**src/rtl/prize_pkg.sv**
```systemverilog
// Encodings shared by the prize spawner and the prize map controller.
package prize_pkg;

   typedef enum logic [2:0] {
      FREE = 3'b000,
      REGU = 3'b001,
      GOLD = 3'b010
   } prize_t;

   localparam int TILE_SHIFT = 6;
   localparam int GRID_ROWS  = 7;
   localparam int GRID_COLS  = 10;

   // Roughly one pick in eight becomes a gold prize.
   function automatic prize_t pick_type(input logic [15:0] rnd);
      return (rnd[10:8] == 3'b111) ? GOLD : REGU;
   endfunction

endpackage

```
**src/rtl/prize_spawner_if.sv**
```systemverilog
// Query and write port between the prize spawner (master) and the prize map (slave).
interface prize_spawner_if;
   import prize_pkg::*;

   logic [2:0] qry_row;
   logic [3:0] qry_col;
   prize_t     qry_type;
   logic       wr_valid;
   logic       wr_ready;
   logic [2:0] wr_row;
   logic [3:0] wr_col;
   prize_t     wr_type;

   modport master (
      output qry_row, qry_col, wr_valid, wr_row, wr_col, wr_type,
      input  qry_type, wr_ready
   );

   modport slave (
      input  qry_row, qry_col, wr_valid, wr_row, wr_col, wr_type,
      output qry_type, wr_ready
   );

endinterface

```
**src/rtl/prize_spawner_lfsr16.sv**
```systemverilog
// Free-running 16-bit Fibonacci LFSR (taps 16/14/13/11), reloaded with SEED on reset.
module lfsr16 #(
   parameter logic [15:0] SEED = 16'hACE1
) (
   input  logic        clk,
   input  logic        reset,
   output logic [15:0] lfsr
);

   always_ff @(posedge clk) begin
      if (reset)
         lfsr <= SEED;
      else
         lfsr <= {lfsr[14:0], lfsr[15] ^ lfsr[13] ^ lfsr[12] ^ lfsr[10]};
   end

endmodule

```
**src/rtl/prize_spawner.sv**
```systemverilog
// Periodically picks a random free grid cell away from Bumpy and writes a prize into the map.
//
// state | meaning
// IDLE  | spawn timer running; waits for period end and room under the cap
// PICK  | take a cell from the LFSR; off-grid picks count as retries
// QUERY | query port driven, map answers next clock
// CHECK | accept a free cell not under Bumpy, else retry
// WRITE | wr_valid held with a stable cell until wr_ready
module prize_spawner
   import prize_pkg::*;
#(
   parameter int          NUM_OF_ROWS  = GRID_ROWS,
   parameter int          NUM_OF_COLS  = GRID_COLS,
   parameter int          SPAWN_PERIOD = 50_000_000,
   parameter int          MAX_PRIZES   = 8,
   parameter int          MAX_RETRIES  = 15,
   parameter logic [15:0] LFSR_SEED    = 16'hACE1
) (
   input  logic             clk,
   input  logic             reset,
   input  logic             enable,
   input  logic [10:0]      bumpy_x,
   input  logic [10:0]      bumpy_y,
   input  logic             prize_collected,
   prize_spawner_if.master  map,
   output logic [3:0]       live_count,
   output logic             spawn_done,
   output logic             spawn_fail
);

   localparam int TW = $clog2(SPAWN_PERIOD);
   localparam int RW = $clog2(MAX_RETRIES + 1);

   typedef enum logic [2:0] {IDLE, PICK, QUERY, CHECK, WRITE} spawn_state_t;

   spawn_state_t   state;
   logic [TW-1:0]  timer;
   logic [RW-1:0]  retry;
   prize_t         type_q;
   logic [15:0]    lfsr;

   lfsr16 #(.SEED(LFSR_SEED)) u_lfsr (
      .clk   (clk),
      .reset (reset),
      .lfsr  (lfsr)
   );

   logic [2:0]  pick_row;
   logic [3:0]  pick_col;
   logic        pick_ok;
   logic [10:0] bumpy_row;
   logic [10:0] bumpy_col;
   logic        bumpy_hit;
   logic [RW-1:0] retry_next;
   logic        retry_last;
   logic        below_cap;
   logic        handshake;

   assign pick_row   = lfsr[2:0];
   assign pick_col   = lfsr[6:3];
   assign pick_ok    = (32'(pick_row) < NUM_OF_ROWS) && (32'(pick_col) < NUM_OF_COLS);
   assign bumpy_row  = bumpy_y >> TILE_SHIFT;
   assign bumpy_col  = bumpy_x >> TILE_SHIFT;
   assign bumpy_hit  = ({8'd0, map.qry_row} == bumpy_row) && ({7'd0, map.qry_col} == bumpy_col);
   assign retry_next = retry + 1'b1;
   assign retry_last = (retry_next == RW'(MAX_RETRIES));
   assign below_cap  = (32'(live_count) < MAX_PRIZES);
   assign handshake  = (state == WRITE) && map.wr_ready;

   always_ff @(posedge clk) begin
      if (reset) begin
         state       <= IDLE;
         timer       <= '0;
         retry       <= '0;
         type_q      <= FREE;
         live_count  <= '0;
         spawn_done  <= 1'b0;
         spawn_fail  <= 1'b0;
         map.qry_row <= '0;
         map.qry_col <= '0;
         map.wr_valid <= 1'b0;
         map.wr_row  <= '0;
         map.wr_col  <= '0;
         map.wr_type <= FREE;
      end else begin
         spawn_done <= 1'b0;
         spawn_fail <= 1'b0;

         // A collection landing on the write handshake cancels out.
         if (handshake && !prize_collected && below_cap)
            live_count <= live_count + 4'd1;
         else if (!handshake && prize_collected && live_count != 4'd0)
            live_count <= live_count - 4'd1;

         case (state)
            IDLE: begin
               if (enable) begin
                  if (timer == TW'(SPAWN_PERIOD - 1)) begin
                     if (below_cap) begin
                        timer <= '0;
                        retry <= '0;
                        state <= PICK;
                     end
                  end else begin
                     timer <= timer + 1'b1;
                  end
               end
            end
            PICK: begin
               type_q <= pick_type(lfsr);
               if (pick_ok) begin
                  map.qry_row <= pick_row;
                  map.qry_col <= pick_col;
                  state       <= QUERY;
               end else if (retry_last) begin
                  spawn_fail <= 1'b1;
                  state      <= IDLE;
               end else begin
                  retry <= retry_next;
               end
            end
            QUERY: state <= CHECK;
            CHECK: begin
               if (map.qry_type == FREE && !bumpy_hit) begin
                  map.wr_valid <= 1'b1;
                  map.wr_row   <= map.qry_row;
                  map.wr_col   <= map.qry_col;
                  map.wr_type  <= type_q;
                  state        <= WRITE;
               end else if (retry_last) begin
                  spawn_fail <= 1'b1;
                  state      <= IDLE;
               end else begin
                  retry <= retry_next;
                  state <= PICK;
               end
            end
            WRITE: begin
               if (map.wr_ready) begin
                  map.wr_valid <= 1'b0;
                  spawn_done   <= 1'b1;
                  state        <= IDLE;
               end
            end
            default: state <= IDLE;
         endcase
      end
   end

endmodule

```
**src/flat_wrapper.sv**
```systemverilog
// flat-port wrapper written by rule: the top's interface ports become plain ports
module prize_spawner_flat import prize_pkg::*;
#(
   parameter int          NUM_OF_ROWS  = GRID_ROWS,
   parameter int          NUM_OF_COLS  = GRID_COLS,
   parameter int          SPAWN_PERIOD = 50_000_000,
   parameter int          MAX_PRIZES   = 8,
   parameter int          MAX_RETRIES  = 15,
   parameter logic [15:0] LFSR_SEED    = 16'hACE1
)
  (clk, reset, enable, bumpy_x, bumpy_y, prize_collected, live_count, spawn_done, spawn_fail, map_qry_row, map_qry_col, map_wr_valid, map_wr_row, map_wr_col, map_wr_type, map_qry_type, map_wr_ready);
  prize_spawner_if map_i ();
  input  logic clk;
  input  logic reset;
  input  logic enable;
  input  logic [10:0] bumpy_x;
  input  logic [10:0] bumpy_y;
  input  logic prize_collected;
  output logic [3:0] live_count;
  output logic spawn_done;
  output logic spawn_fail;
  output wire logic [$bits(map_i.qry_row)-1:0] map_qry_row;
  output wire logic [$bits(map_i.qry_col)-1:0] map_qry_col;
  output wire logic [$bits(map_i.wr_valid)-1:0] map_wr_valid;
  output wire logic [$bits(map_i.wr_row)-1:0] map_wr_row;
  output wire logic [$bits(map_i.wr_col)-1:0] map_wr_col;
  output wire logic [$bits(map_i.wr_type)-1:0] map_wr_type;
  input wire logic [$bits(map_i.qry_type)-1:0] map_qry_type;
  input wire logic [$bits(map_i.wr_ready)-1:0] map_wr_ready;
  assign map_qry_row = map_i.qry_row;
  assign map_qry_col = map_i.qry_col;
  assign map_wr_valid = map_i.wr_valid;
  assign map_wr_row = map_i.wr_row;
  assign map_wr_col = map_i.wr_col;
  assign map_wr_type = map_i.wr_type;
  assign map_i.qry_type = map_qry_type;
  assign map_i.wr_ready = map_wr_ready;
  prize_spawner #(.NUM_OF_ROWS(NUM_OF_ROWS), .NUM_OF_COLS(NUM_OF_COLS), .SPAWN_PERIOD(SPAWN_PERIOD), .MAX_PRIZES(MAX_PRIZES), .MAX_RETRIES(MAX_RETRIES), .LFSR_SEED(LFSR_SEED)) u_core (.clk(clk), .reset(reset), .enable(enable), .bumpy_x(bumpy_x), .bumpy_y(bumpy_y), .prize_collected(prize_collected), .map(map_i), .live_count(live_count), .spawn_done(spawn_done), .spawn_fail(spawn_fail));
endmodule
```
**config.mk**
```make
export PLATFORM = asap7
export DESIGN_NAME = prize_spawner_flat
export DESIGN_NICKNAME = d
export VERILOG_FILES = /design/src/rtl/prize_pkg.sv /design/src/rtl/prize_spawner_if.sv /design/src/rtl/prize_spawner_lfsr16.sv /design/src/rtl/prize_spawner.sv /design/src/flat_wrapper.sv
export SDC_FILE = /design/constraint.sdc
export NUM_CORES = 1
export LEC_CHECK = 0
export ABC_CLOCK_PERIOD_IN_PS = 810
export BUFFER_PORTS_ARGS = -buffer_cell BUFx4_ASAP7_75t_R
export CELL_PAD_IN_SITES_DETAIL_PLACEMENT = 1
export CELL_PAD_IN_SITES_GLOBAL_PLACEMENT = 2
export CORE_MARGIN = 1.2
export CORE_UTILIZATION = 40
export CORNER = WC
export DETAILED_ROUTE_END_ITERATION = 7
export PLACE_DENSITY_LB_ADDON = 0.1
export SKIP_CTS_REPAIR_TIMING = 1
export SLEW_MARGIN = 10
export SYNTH_ARGS = -nofsm -noshare
export SYNTH_HDL_FRONTEND = slang
export SYNTH_SLANG_ARGS = --single-unit
```
**constraint.sdc**
```tcl
# times in ps, capacitances in fF
create_clock -name clk -period 810 [get_ports clk]
set_input_delay 202.5 -clock clk [delete_from_list [all_inputs] [get_ports clk]]
set_output_delay 202.5 -clock clk [all_outputs]
set_load 5 [all_outputs]
```
==> results_dict.tcl, run 1 <==
set metrics [dict create \
    rsz0062_at_grt "false" \
    synth.distinct_cells 31 \
    syn_inst 409 \
    cap_violations 0 \
    die_w_um 13.8 \
    crit_type "register to register" \
    port_buffers 40 \
    power_switching_share_pct 28.9 \
    cp_data_required_time_ps 900 \
    cts_tree "done" \
    seqPwrFrac_pct 40.9 \
    p_comb_share_pct 26.8 \
    synth_top_flop_cell "DFFHQNx1" \
    yosysMostFrequentCell "DFFHQNx1" \
    nNetsFinal 456 \
    core_area_um2 126 \
    max_freq_ghz 1.77 \
    final_max_slew_viol_count 0 \
    critPathLaunchType "register" \
    area_delta_synth_final_pct 12.6 \
    synth_top_area_share_pct 41.5 \
    grt_usage_pct 6.33 \
    grt_max_degree 30 \
    grt_pass1_wl_mm 1.58 \
    dp_hpwl_um 688 \
    overflow 0 \
    post_drt_wl_per_cell_um 1.85 \
    synthesis.area_um2 51.9 \
    endpoint_kind "register" \
    syn_nets 440 \
    skew_ps 6.34 \
    utilization_pct 46.6 \
    cts.clk_slew.worst_paths_ps 38 \
    period_minus_slack_ps 566 \
    final_antenna_net_count 0 \
    internal_power_mw 0.178 \
    cts_root_buffer "BUFx4" \
    p_sw_mw 0.0729 \
    wirelength_um 947 \
    grt_pass1_vias 3372 \
    worstSkewPairLatency_ps 94 \
    wl_m2_um 384 \
    slew_headroom_pct 42.7 \
    fp.dieArea_um2 190 \
    routed-wl-m4_um 51 \
    dr.pass1.iters 3 \
    topRoutingLayerUsed "M5" \
    finalSetupViolations 0 \
    power.leakage_nw 767 \
    h-tree-depth 3 \
    setup_tns_ps 0 \
    ys_async_sr_fraction_pct 0 \
    synth_area_leaders "DFFHQNx1 42%, NAND2x1 7.1%, BUFx2 4.8%" \
    fin_crit_sh_pct 69.9 \
    clock-sinks 74 \
    wl_m3_um 476 \
    ys_ff_latch 74 \
    hp-class "register to register" \
    remaining_drc_errors 0 \
    final_hold_viol_count 0 \
    ioPinCount 54 \
    status "completed" \
    detail_route.iter0.violations 45 \
    clockPowerShare_pct 32.3 \
    cts_buffers 9 \
    ys_seq_area_share_pct 41.5 \
    synth_warnings 1 \
    drive_gt1_share_pct 30.7 \
    clockBufferDepth 2 \
    start_util_pct 41.4 \
    n_antenna_cell 0 \
    die_h_um 13.8 \
    ir_drop_mv 1.32 \
    cp_max_fo 11 \
    yosys.area.top_type "DFFHQNx1" \
    vias_per_cell 6.61 \
    rows 41 \
    power_density_mw_per_mm2 4310 \
    place_congestion 0.537 \
    synth_common_cells "74 x DFFHQNx1, 52 x INVx1, 42 x NAND2x1" \
    worstMarginPinSlew_ps 183 \
    via_count 3382 \
    syn-mean-instance-area_um2 0.127 \
    cp.arrival_ps 657 \
]
## layer usage
layer / GRT usage, % / up-vias
M7: 0 / -
M3: 12.9 / 89
M4: 2.39 / 38
M1: - / 1381
M6: 0 / 0
M5: 2.71 / 0
M2: 13.0 / 1874
## per-stage QoR
step	total power, mW	setup WS, ps	instance area [µm²]	instances	hold slack (ps)
after floorplan	0.165	267	51.9	409	64.5
after global placement	0.174	221	55.8	496	65.0
after detailed placement	0.174	220	55.8	496	68.7
after CTS	0.254	242	58.5	512	66.3
after global routing	0.260	221	58.5	512	68.0
final	0.252	244	58.5	512	64.3
## kinds of logic (layout without fill, tap and decap cells)
group | after synthesis | after routing | synth area share (%)
adders and majority gates | 1 | 1 | 0.393
other | 1 | 1 | 0.0842
DFF | 74 | 74 | 41.5
buffers and inverters | 89 | 110 | 9.66
AOI/OAI and AO/OA | 56 | 56 | 12.2
xor gates and xnor gates | 18 | 18 | 5.59
and+or+nand+nor | 170 | 170 | 30.5
## state kept, by name, indices dropped and copies added, names as in the netlist
signal	cells
u_core.state	3
u_core.map.wr_row	3
u_core.live_count	4
u_core.map.wr_type	2
u_core.spawn_done	1
u_core.map.wr_valid	1
u_core.map.qry_col	4
u_core.map.wr_col	4
u_core.timer	26
u_core.retry	4
u_core.spawn_fail	1
u_core.map.qry_row	3
u_core.u_lfsr.lfsr	16
u_core.type_q	2
## critical path, cell delays in order, from the launching register on
cell	delay (ps)
DFFHQNx1	108
OR4x1	81
OR5x1	87
OR3x1	60
NOR3x1	68
OR5x1	72
XNOR2x2	58
AND2x2	29
## cell type report
class / instances / area, µm²
multi-input cells: 245 / 25.3
flip-flops and latches: 74 / 21.6
clock inverters: 3 / 0.219
clock buffers: 13 / 2.43
well taps: 82 / 2.39
fillers: 826 / 67.1
repair buffers: 42 / 4.23
tie cells: 1 / 0.0437
inverters: 52 / 2.29
## worst paths after layout
kind | start | endpoint | slack, ps | cells after the start
setup reg to reg | u_core.timer[20] | u_core.timer[8] | 244 | 7
setup / recovery | u_core.timer[20] | u_core.timer[8] | 244 | 7
hold / removal | u_core.u_lfsr.lfsr[14] | u_core.u_lfsr.lfsr[15] | 64 | 1
hold reg to reg | u_core.u_lfsr.lfsr[14] | u_core.u_lfsr.lfsr[15] | 64 | 1
## cells in the final DEF (no fill, tap or decap), types with 7 or more instances in the layout
| cell | n |
|---|---|
| AND4x1 | 7 |
| XNOR2x2 | 13 |
| OAI21x1 | 10 |
| BUFx4 | 49 |
| DFFHQNx1 | 74 |
| OR3x1 | 26 |
| OA211x2 | 21 |
| AND2x2 | 18 |
| INVx1 | 51 |
| AND3x1 | 22 |
| NAND2x1 | 42 |
| OR4x1 | 16 |
| NOR2x1 | 16 |
| OR5x1 | 7 |
| AO21x1 | 9 |
## power by group through the flow
stage | Clock (mW) | Combinational (mW) | Sequential [mW]
final | 0.0815 | 0.0675 | 0.103
after global routing | 0.0855 | 0.0709 | 0.104
after detailed placement | 0 | 0.0678 | 0.107
after global placement | 0 | 0.0674 | 0.107
after CTS | 0.0827 | 0.0680 | 0.103
after floorplan | 0 | 0.0614 | 0.104
Power figures use the tool's default switching activity.
==> inputs of run 2 (changes only) <==
--- a/config.mk
+++ b/config.mk
@@ -5,12 +5,12 @@
 export SDC_FILE = /design/constraint.sdc
 export NUM_CORES = 1
 export LEC_CHECK = 0
-export ABC_CLOCK_PERIOD_IN_PS = 810
+export ABC_CLOCK_PERIOD_IN_PS = 560
 export BUFFER_PORTS_ARGS = -buffer_cell BUFx4_ASAP7_75t_R
 export CELL_PAD_IN_SITES_DETAIL_PLACEMENT = 1
 export CELL_PAD_IN_SITES_GLOBAL_PLACEMENT = 2
 export CORE_MARGIN = 1.2
-export CORE_UTILIZATION = 40
+export CORE_UTILIZATION = 38
 export CORNER = WC
 export DETAILED_ROUTE_END_ITERATION = 7
 export PLACE_DENSITY_LB_ADDON = 0.1
==> constraint.sdc (replaced) <==
# times in ps, capacitances in fF
create_clock -name clk -period 560 [get_ports clk]
set_input_delay 140 -clock clk [delete_from_list [all_inputs] [get_ports clk]]
set_output_delay 140 -clock clk [all_outputs]
set_load 5 [all_outputs]
==> results_dict.tcl, run 2 (same netlist as run 1, synthesis figures left out) <==
set metrics [dict create \
    cts_root_buffer "BUFx4" \
    via_count 3390 \
    vias_per_cell 6.40 \
    clockBufferDepth 2 \
    final_hold_viol_count 0 \
    final_max_slew_viol_count 0 \
    largest_register_ffs 26 \
    ioPinCount 54 \
    cp_data_required_time_ps 631 \
    detail_route.iter0.violations 67 \
    layout_commonest_cell "DFFHQNx1" \
    rows 42 \
    power_density_mw_per_mm2 6020 \
    period_minus_slack_ps 534 \
    wirelength_um 953 \
    cp_common_cell "OR3x1" \
    status "completed" \
    skew_ps 6.75 \
    regMostFlops "u_core.timer" \
    fin_crit_sh_pct 95.4 \
    nNetsFinal 472 \
    core_area_um2 132 \
    dp_hpwl_um 708 \
    grt_usage_pct 6.23 \
    die_w_um 14.1 \
    grt_pass1_vias 3473 \
    fp.dieArea_um2 199 \
    finalSetupViolations 0 \
    ir_drop_mv 2.20 \
    final_antenna_net_count 0 \
    final_cell_mix "74 x DFFHQNx1, 51 x INVx1, 49 x BUFx4" \
    fin_ws_ps 25.6 \
    critPathBufInv 0 \
    cts_buffers 9 \
    reg_top3 "u_core.timer: 26 flops, u_core.u_lfsr.lfsr: 16 flops" \
    h-tree-depth 3 \
    hp-class "register to register" \
    n_antenna_cell 0 \
    overflow 0 \
    crit_type "register to register" \
    worstMarginPinSlew_ps 177 \
    critPathLaunchType "register" \
    port_buffers 40 \
    pre_cts_ws_ps 28.3 \
    grt_pass1_wl_mm 1.58 \
    clock-sinks 74 \
    start_util_pct 39.4 \
    remaining_drc_errors 0 \
    crit_chain "OR4x1 > OR5x1 > OR3x1 > NOR3x1 > OR3x1 > OR2x2 > AND3x2" \
    rsz0062_at_grt "false" \
    setup_tns_ps 0 \
    critPathTopFamily "simple AND/OR/NAND/NOR gates" \
    cp_max_fo 10 \
    max_freq_ghz 1.87 \
    die_h_um 14.1 \
    drive_gt1_share_pct 33.2 \
    place_congestion 0.546 \
    worstSkewPairLatency_ps 93 \
    power.leakage_nw 785 \
    nFillCells 837 \
    cts.clk_slew.worst_paths_ps 39 \
    post_drt_wl_per_cell_um 1.80 \
    max_stage_delay_ps 99 \
    area_delta_synth_final_pct 14.6 \
    cap_violations 0 \
    endpoint_kind "register" \
    slew_headroom_pct 44.5 \
    dr.pass1.iters 4 \
    cp.arrival_ps 606 \
    grt_max_degree 22 \
    critPathSlowestCell "DFFHQNx1" \
    cts_tree "done" \
]
run 2: cell types whose count changed in the layout (fill, tap and decap cells not counted):
cell,before,now
INVx5,0,1
BUFx24,3,2
INVx3,3,2
BUFx10,1,2
BUFx2,2,18
run 2: final cells by class:
| cell class | count | area, µm² | area share [%] |
|---|---|---|---|
| multi-input combinational | 245 | 25.3 | 42.5 |
| tap | 84 | 2.45 | 4.12 |
| sequential | 74 | 21.6 | 36.3 |
| inverter | 52 | 2.29 | 3.85 |
| tie | 1 | 0.0437 | 0.0735 |
| clock buffer | 13 | 2.20 | 3.70 |
| clock inverter | 3 | 0.248 | 0.417 |
| timing repair buffer | 58 | 5.39 | 9.07 |
run 2: worst paths after layout:
kind                                from                      to  slack [ps]  depth (start not counted)
setup / recovery        u_core.timer[23]        u_core.timer[10]          26                          7
hold / removal    u_core.u_lfsr.lfsr[14]  u_core.u_lfsr.lfsr[15]          67                          1
setup reg to reg        u_core.timer[23]        u_core.timer[10]          26                          7
hold reg to reg   u_core.u_lfsr.lfsr[14]  u_core.u_lfsr.lfsr[15]          67                          1
run 2: stage by stage:
stage	area [µm²]	std cells	utilization, %	hold slack (ps)	total power, mW
after floorplan	51.9	409	-	64.5	0.239
after global placement	57.1	514	43.3	66.3	0.253
after detailed placement	57.1	514	43.3	68.6	0.254
after CTS	59.5	530	45.2	68.3	0.361
after global routing	59.5	530	45.2	69.0	0.370
final	59.5	530	45.2	66.9	0.358
run 2: metal layers:
layer  wire [µm]  GRT usage [%]
M3           463           12.3
M2           396           13.0
M5            41           2.95
M7             0              0
M4            52           2.28
M6             0              0
run 2: where the power goes:
part           switching (mW)  internal [mW]  leakage (nW)
Sequential            0.00860          0.139           197
Clock                  0.0458         0.0644          47.0
Combinational          0.0513         0.0486           541
run 2: worst reg2reg max path: stages, from the launching register on:
cell and delay (ps):
DFFHQNx1 99, OR4x1 70, OR5x1 83, OR3x1 60
NOR3x1 64, OR3x1 56, OR2x2 39, AND3x2 41
==> inputs of run 3 (changes only) <==
--- a/config.mk
+++ b/config.mk
@@ -5,14 +5,15 @@
 export SDC_FILE = /design/constraint.sdc
 export NUM_CORES = 1
 export LEC_CHECK = 0
-export ABC_CLOCK_PERIOD_IN_PS = 560
+export ABC_CLOCK_PERIOD_IN_PS = 470
 export BUFFER_PORTS_ARGS = -buffer_cell BUFx4_ASAP7_75t_R
 export CELL_PAD_IN_SITES_DETAIL_PLACEMENT = 1
 export CELL_PAD_IN_SITES_GLOBAL_PLACEMENT = 2
 export CORE_MARGIN = 1.2
-export CORE_UTILIZATION = 38
+export CORE_UTILIZATION = 34
 export CORNER = WC
 export DETAILED_ROUTE_END_ITERATION = 7
+export GPL_TIMING_DRIVEN = 0
 export PLACE_DENSITY_LB_ADDON = 0.1
 export SKIP_CTS_REPAIR_TIMING = 1
 export SLEW_MARGIN = 10
==> constraint.sdc (replaced) <==
# times in ps, capacitances in fF
create_clock -name clk -period 470 [get_ports clk]
set_input_delay 117.5 -clock clk [delete_from_list [all_inputs] [get_ports clk]]
set_output_delay 117.5 -clock clk [all_outputs]
set_load 5 [all_outputs]
==> results_dict.tcl, run 3 (same netlist as run 1, synthesis figures left out) <==
set metrics [dict create \
    worstHoldPathCells 2 \
    h-tree-depth 3 \
    ir_drop_mv 1.68 \
    fin_crit_sh_pct 111 \
    finalSetupViolations 30 \
    skew_ps 7.21 \
    cp.arrival_ps 595 \
    clock-sinks 74 \
    vias_per_cell 6.24 \
    rsz0062_at_grt "true" \
    port_buffers 39 \
    r2r-start "u_core.timer[21]" \
    max_freq_ghz 1.91 \
    max_stage_delay_ps 95 \
    power.leakage_nw 897 \
    crit_type "register to register" \
    post_drt_wl_per_cell_um 1.84 \
    grt_max_degree 15 \
    final_antenna_net_count 0 \
    die_h_um 14.8 \
    cp_data_required_time_ps 543 \
    die_w_um 14.8 \
    pre_cts_ws_ps -78.9 \
    area_delta_synth_final_pct 22.9 \
    cts.clk_slew.worst_paths_ps 40 \
    core_area_um2 150 \
    grt_usage_pct 6.21 \
    ioPinCount 54 \
    power_density_mw_per_mm2 6700 \
    cts_buffers 9 \
    dp_hpwl_um 791 \
    worstMarginPinSlew_ps 98.4 \
    drive_gt1_share_pct 40.9 \
    critPathLaunchType "register" \
    status "finished, violations left" \
    reg2reg_slack_ps -52 \
    slew_headroom_pct 69.3 \
    crit_chain "OR4x1 > OR5x1 > OR3x1 > OR3x1 > NAND3x1 > BUFx2 > AND3x1" \
    start_util_pct 34.7 \
    layout_commonest_cell "DFFHQNx1" \
    endpoint_kind "register" \
    rows 45 \
    remaining_drc_errors 0 \
    reg_top3 "u_core.timer: 26 flops, u_core.u_lfsr.lfsr: 16 flops" \
    wirelength_mm 1.08 \
    critPathTopFamily "simple AND/OR/NAND/NOR gates" \
    final_hold_viol_count 0 \
    detail_route.iter0.violations 85 \
    holdPathEnd "u_core.timer[16]" \
    clockBufferDepth 2 \
    grt_pass1_vias 3450 \
    dr.pass1.iters 4 \
    cts_root_buffer "BUFx4" \
    period_minus_slack_ps 522 \
    final_cells 589 \
    cp_common_cell "OR3x1" \
    hp-class "input port to register" \
    via_count 3678 \
    place_congestion 0.548 \
    placedInstanceArea_um2 58.6 \
    n_antenna_cell 0 \
    cp_max_fo 4 \
    overflow 0 \
    fp.dieArea_um2 218 \
    fin_ws_ps -52.4 \
    critPathBufInv 1 \
    final_cell_mix "74 x DFFHQNx1, 57 x BUFx2, 51 x INVx1" \
    reg2reg_depth 7 \
    worstSkewPairLatency_ps 95 \
    cap_violations 0 \
    final_max_slew_viol_count 0 \
    nNetsFinal 525 \
    violations "negative setup slack" \
    fin_area_um2 63.8 \
    largest_register_ffs 26 \
    grt_pass1_wl_mm 1.68 \
    hold_path.startpoint "reset" \
    critPathSlowestCell "DFFHQNx1" \
    r2r-end "u_core.timer[19]" \
    dpl.cell_count 538 \
    cts_tree "done" \
    regMostFlops "u_core.timer" \
]
run 3: how the worst max path moves through the flow:
stage / to / start / cells after the start / slack (ps)
4_1_cts: u_core.timer[10] / u_core.timer[20] / 8 / -86
2_1_floorplan: u_core.timer[22] / u_core.timer[0] / 7 / -47
3_3_place_gp: u_core.timer[10] / u_core.timer[20] / 8 / -77
6_report: u_core.timer[19] / u_core.timer[21] / 7 / -52
5_1_grt: u_core.timer[25] / u_core.timer[21] / 7 / -66
3_5_place_dp: u_core.timer[10] / u_core.timer[20] / 8 / -79
run 3: where the power goes:
part,switching (mW),internal (mW)
sequential,0.00823,0.165
clock,0.0590,0.0524
combinational,0.0688,0.0731
total,0.136,0.291
run 3: layout make-up:
type                            instances  area [µm²]
Buffer                                 36        3.00
Clock buffer                           11        1.47
Clock inverter                          5       0.525
Fill cell                             966        85.8
Inverter                               52        2.29
Multi-Input combinational cell        245        25.4
Sequential cell                        74        21.6
Tap cell                               90        2.62
Tie cell                                1      0.0437
Timing Repair Buffer                   75        6.85
run 3: routing by layer:
layer	up-vias	routed length (µm)	track usage, %
M5	0	36	2.20
M6	0	0	0
M4	39	47	2.01
M7	-	0	0
M2	2029	517	15.1
M3	92	480	11.1
M1	1518	-	-
run 3: per-stage QoR:
step / hold WS, ps / util, % / total power [mW] / TNS, ps
2_1_floorplan: 64.5 / - / 0.284 / -395
3_3_place_gp: 65.1 / 39.2 / 0.308 / -1427
3_5_place_dp: 66.2 / 39.2 / 0.309 / -1503
4_1_cts: 60.3 / 40.5 / 0.416 / -1486
5_1_grt: 57.2 / 42.7 / 0.443 / -1255
6_report: 61.9 / 42.7 / 0.427 / -875
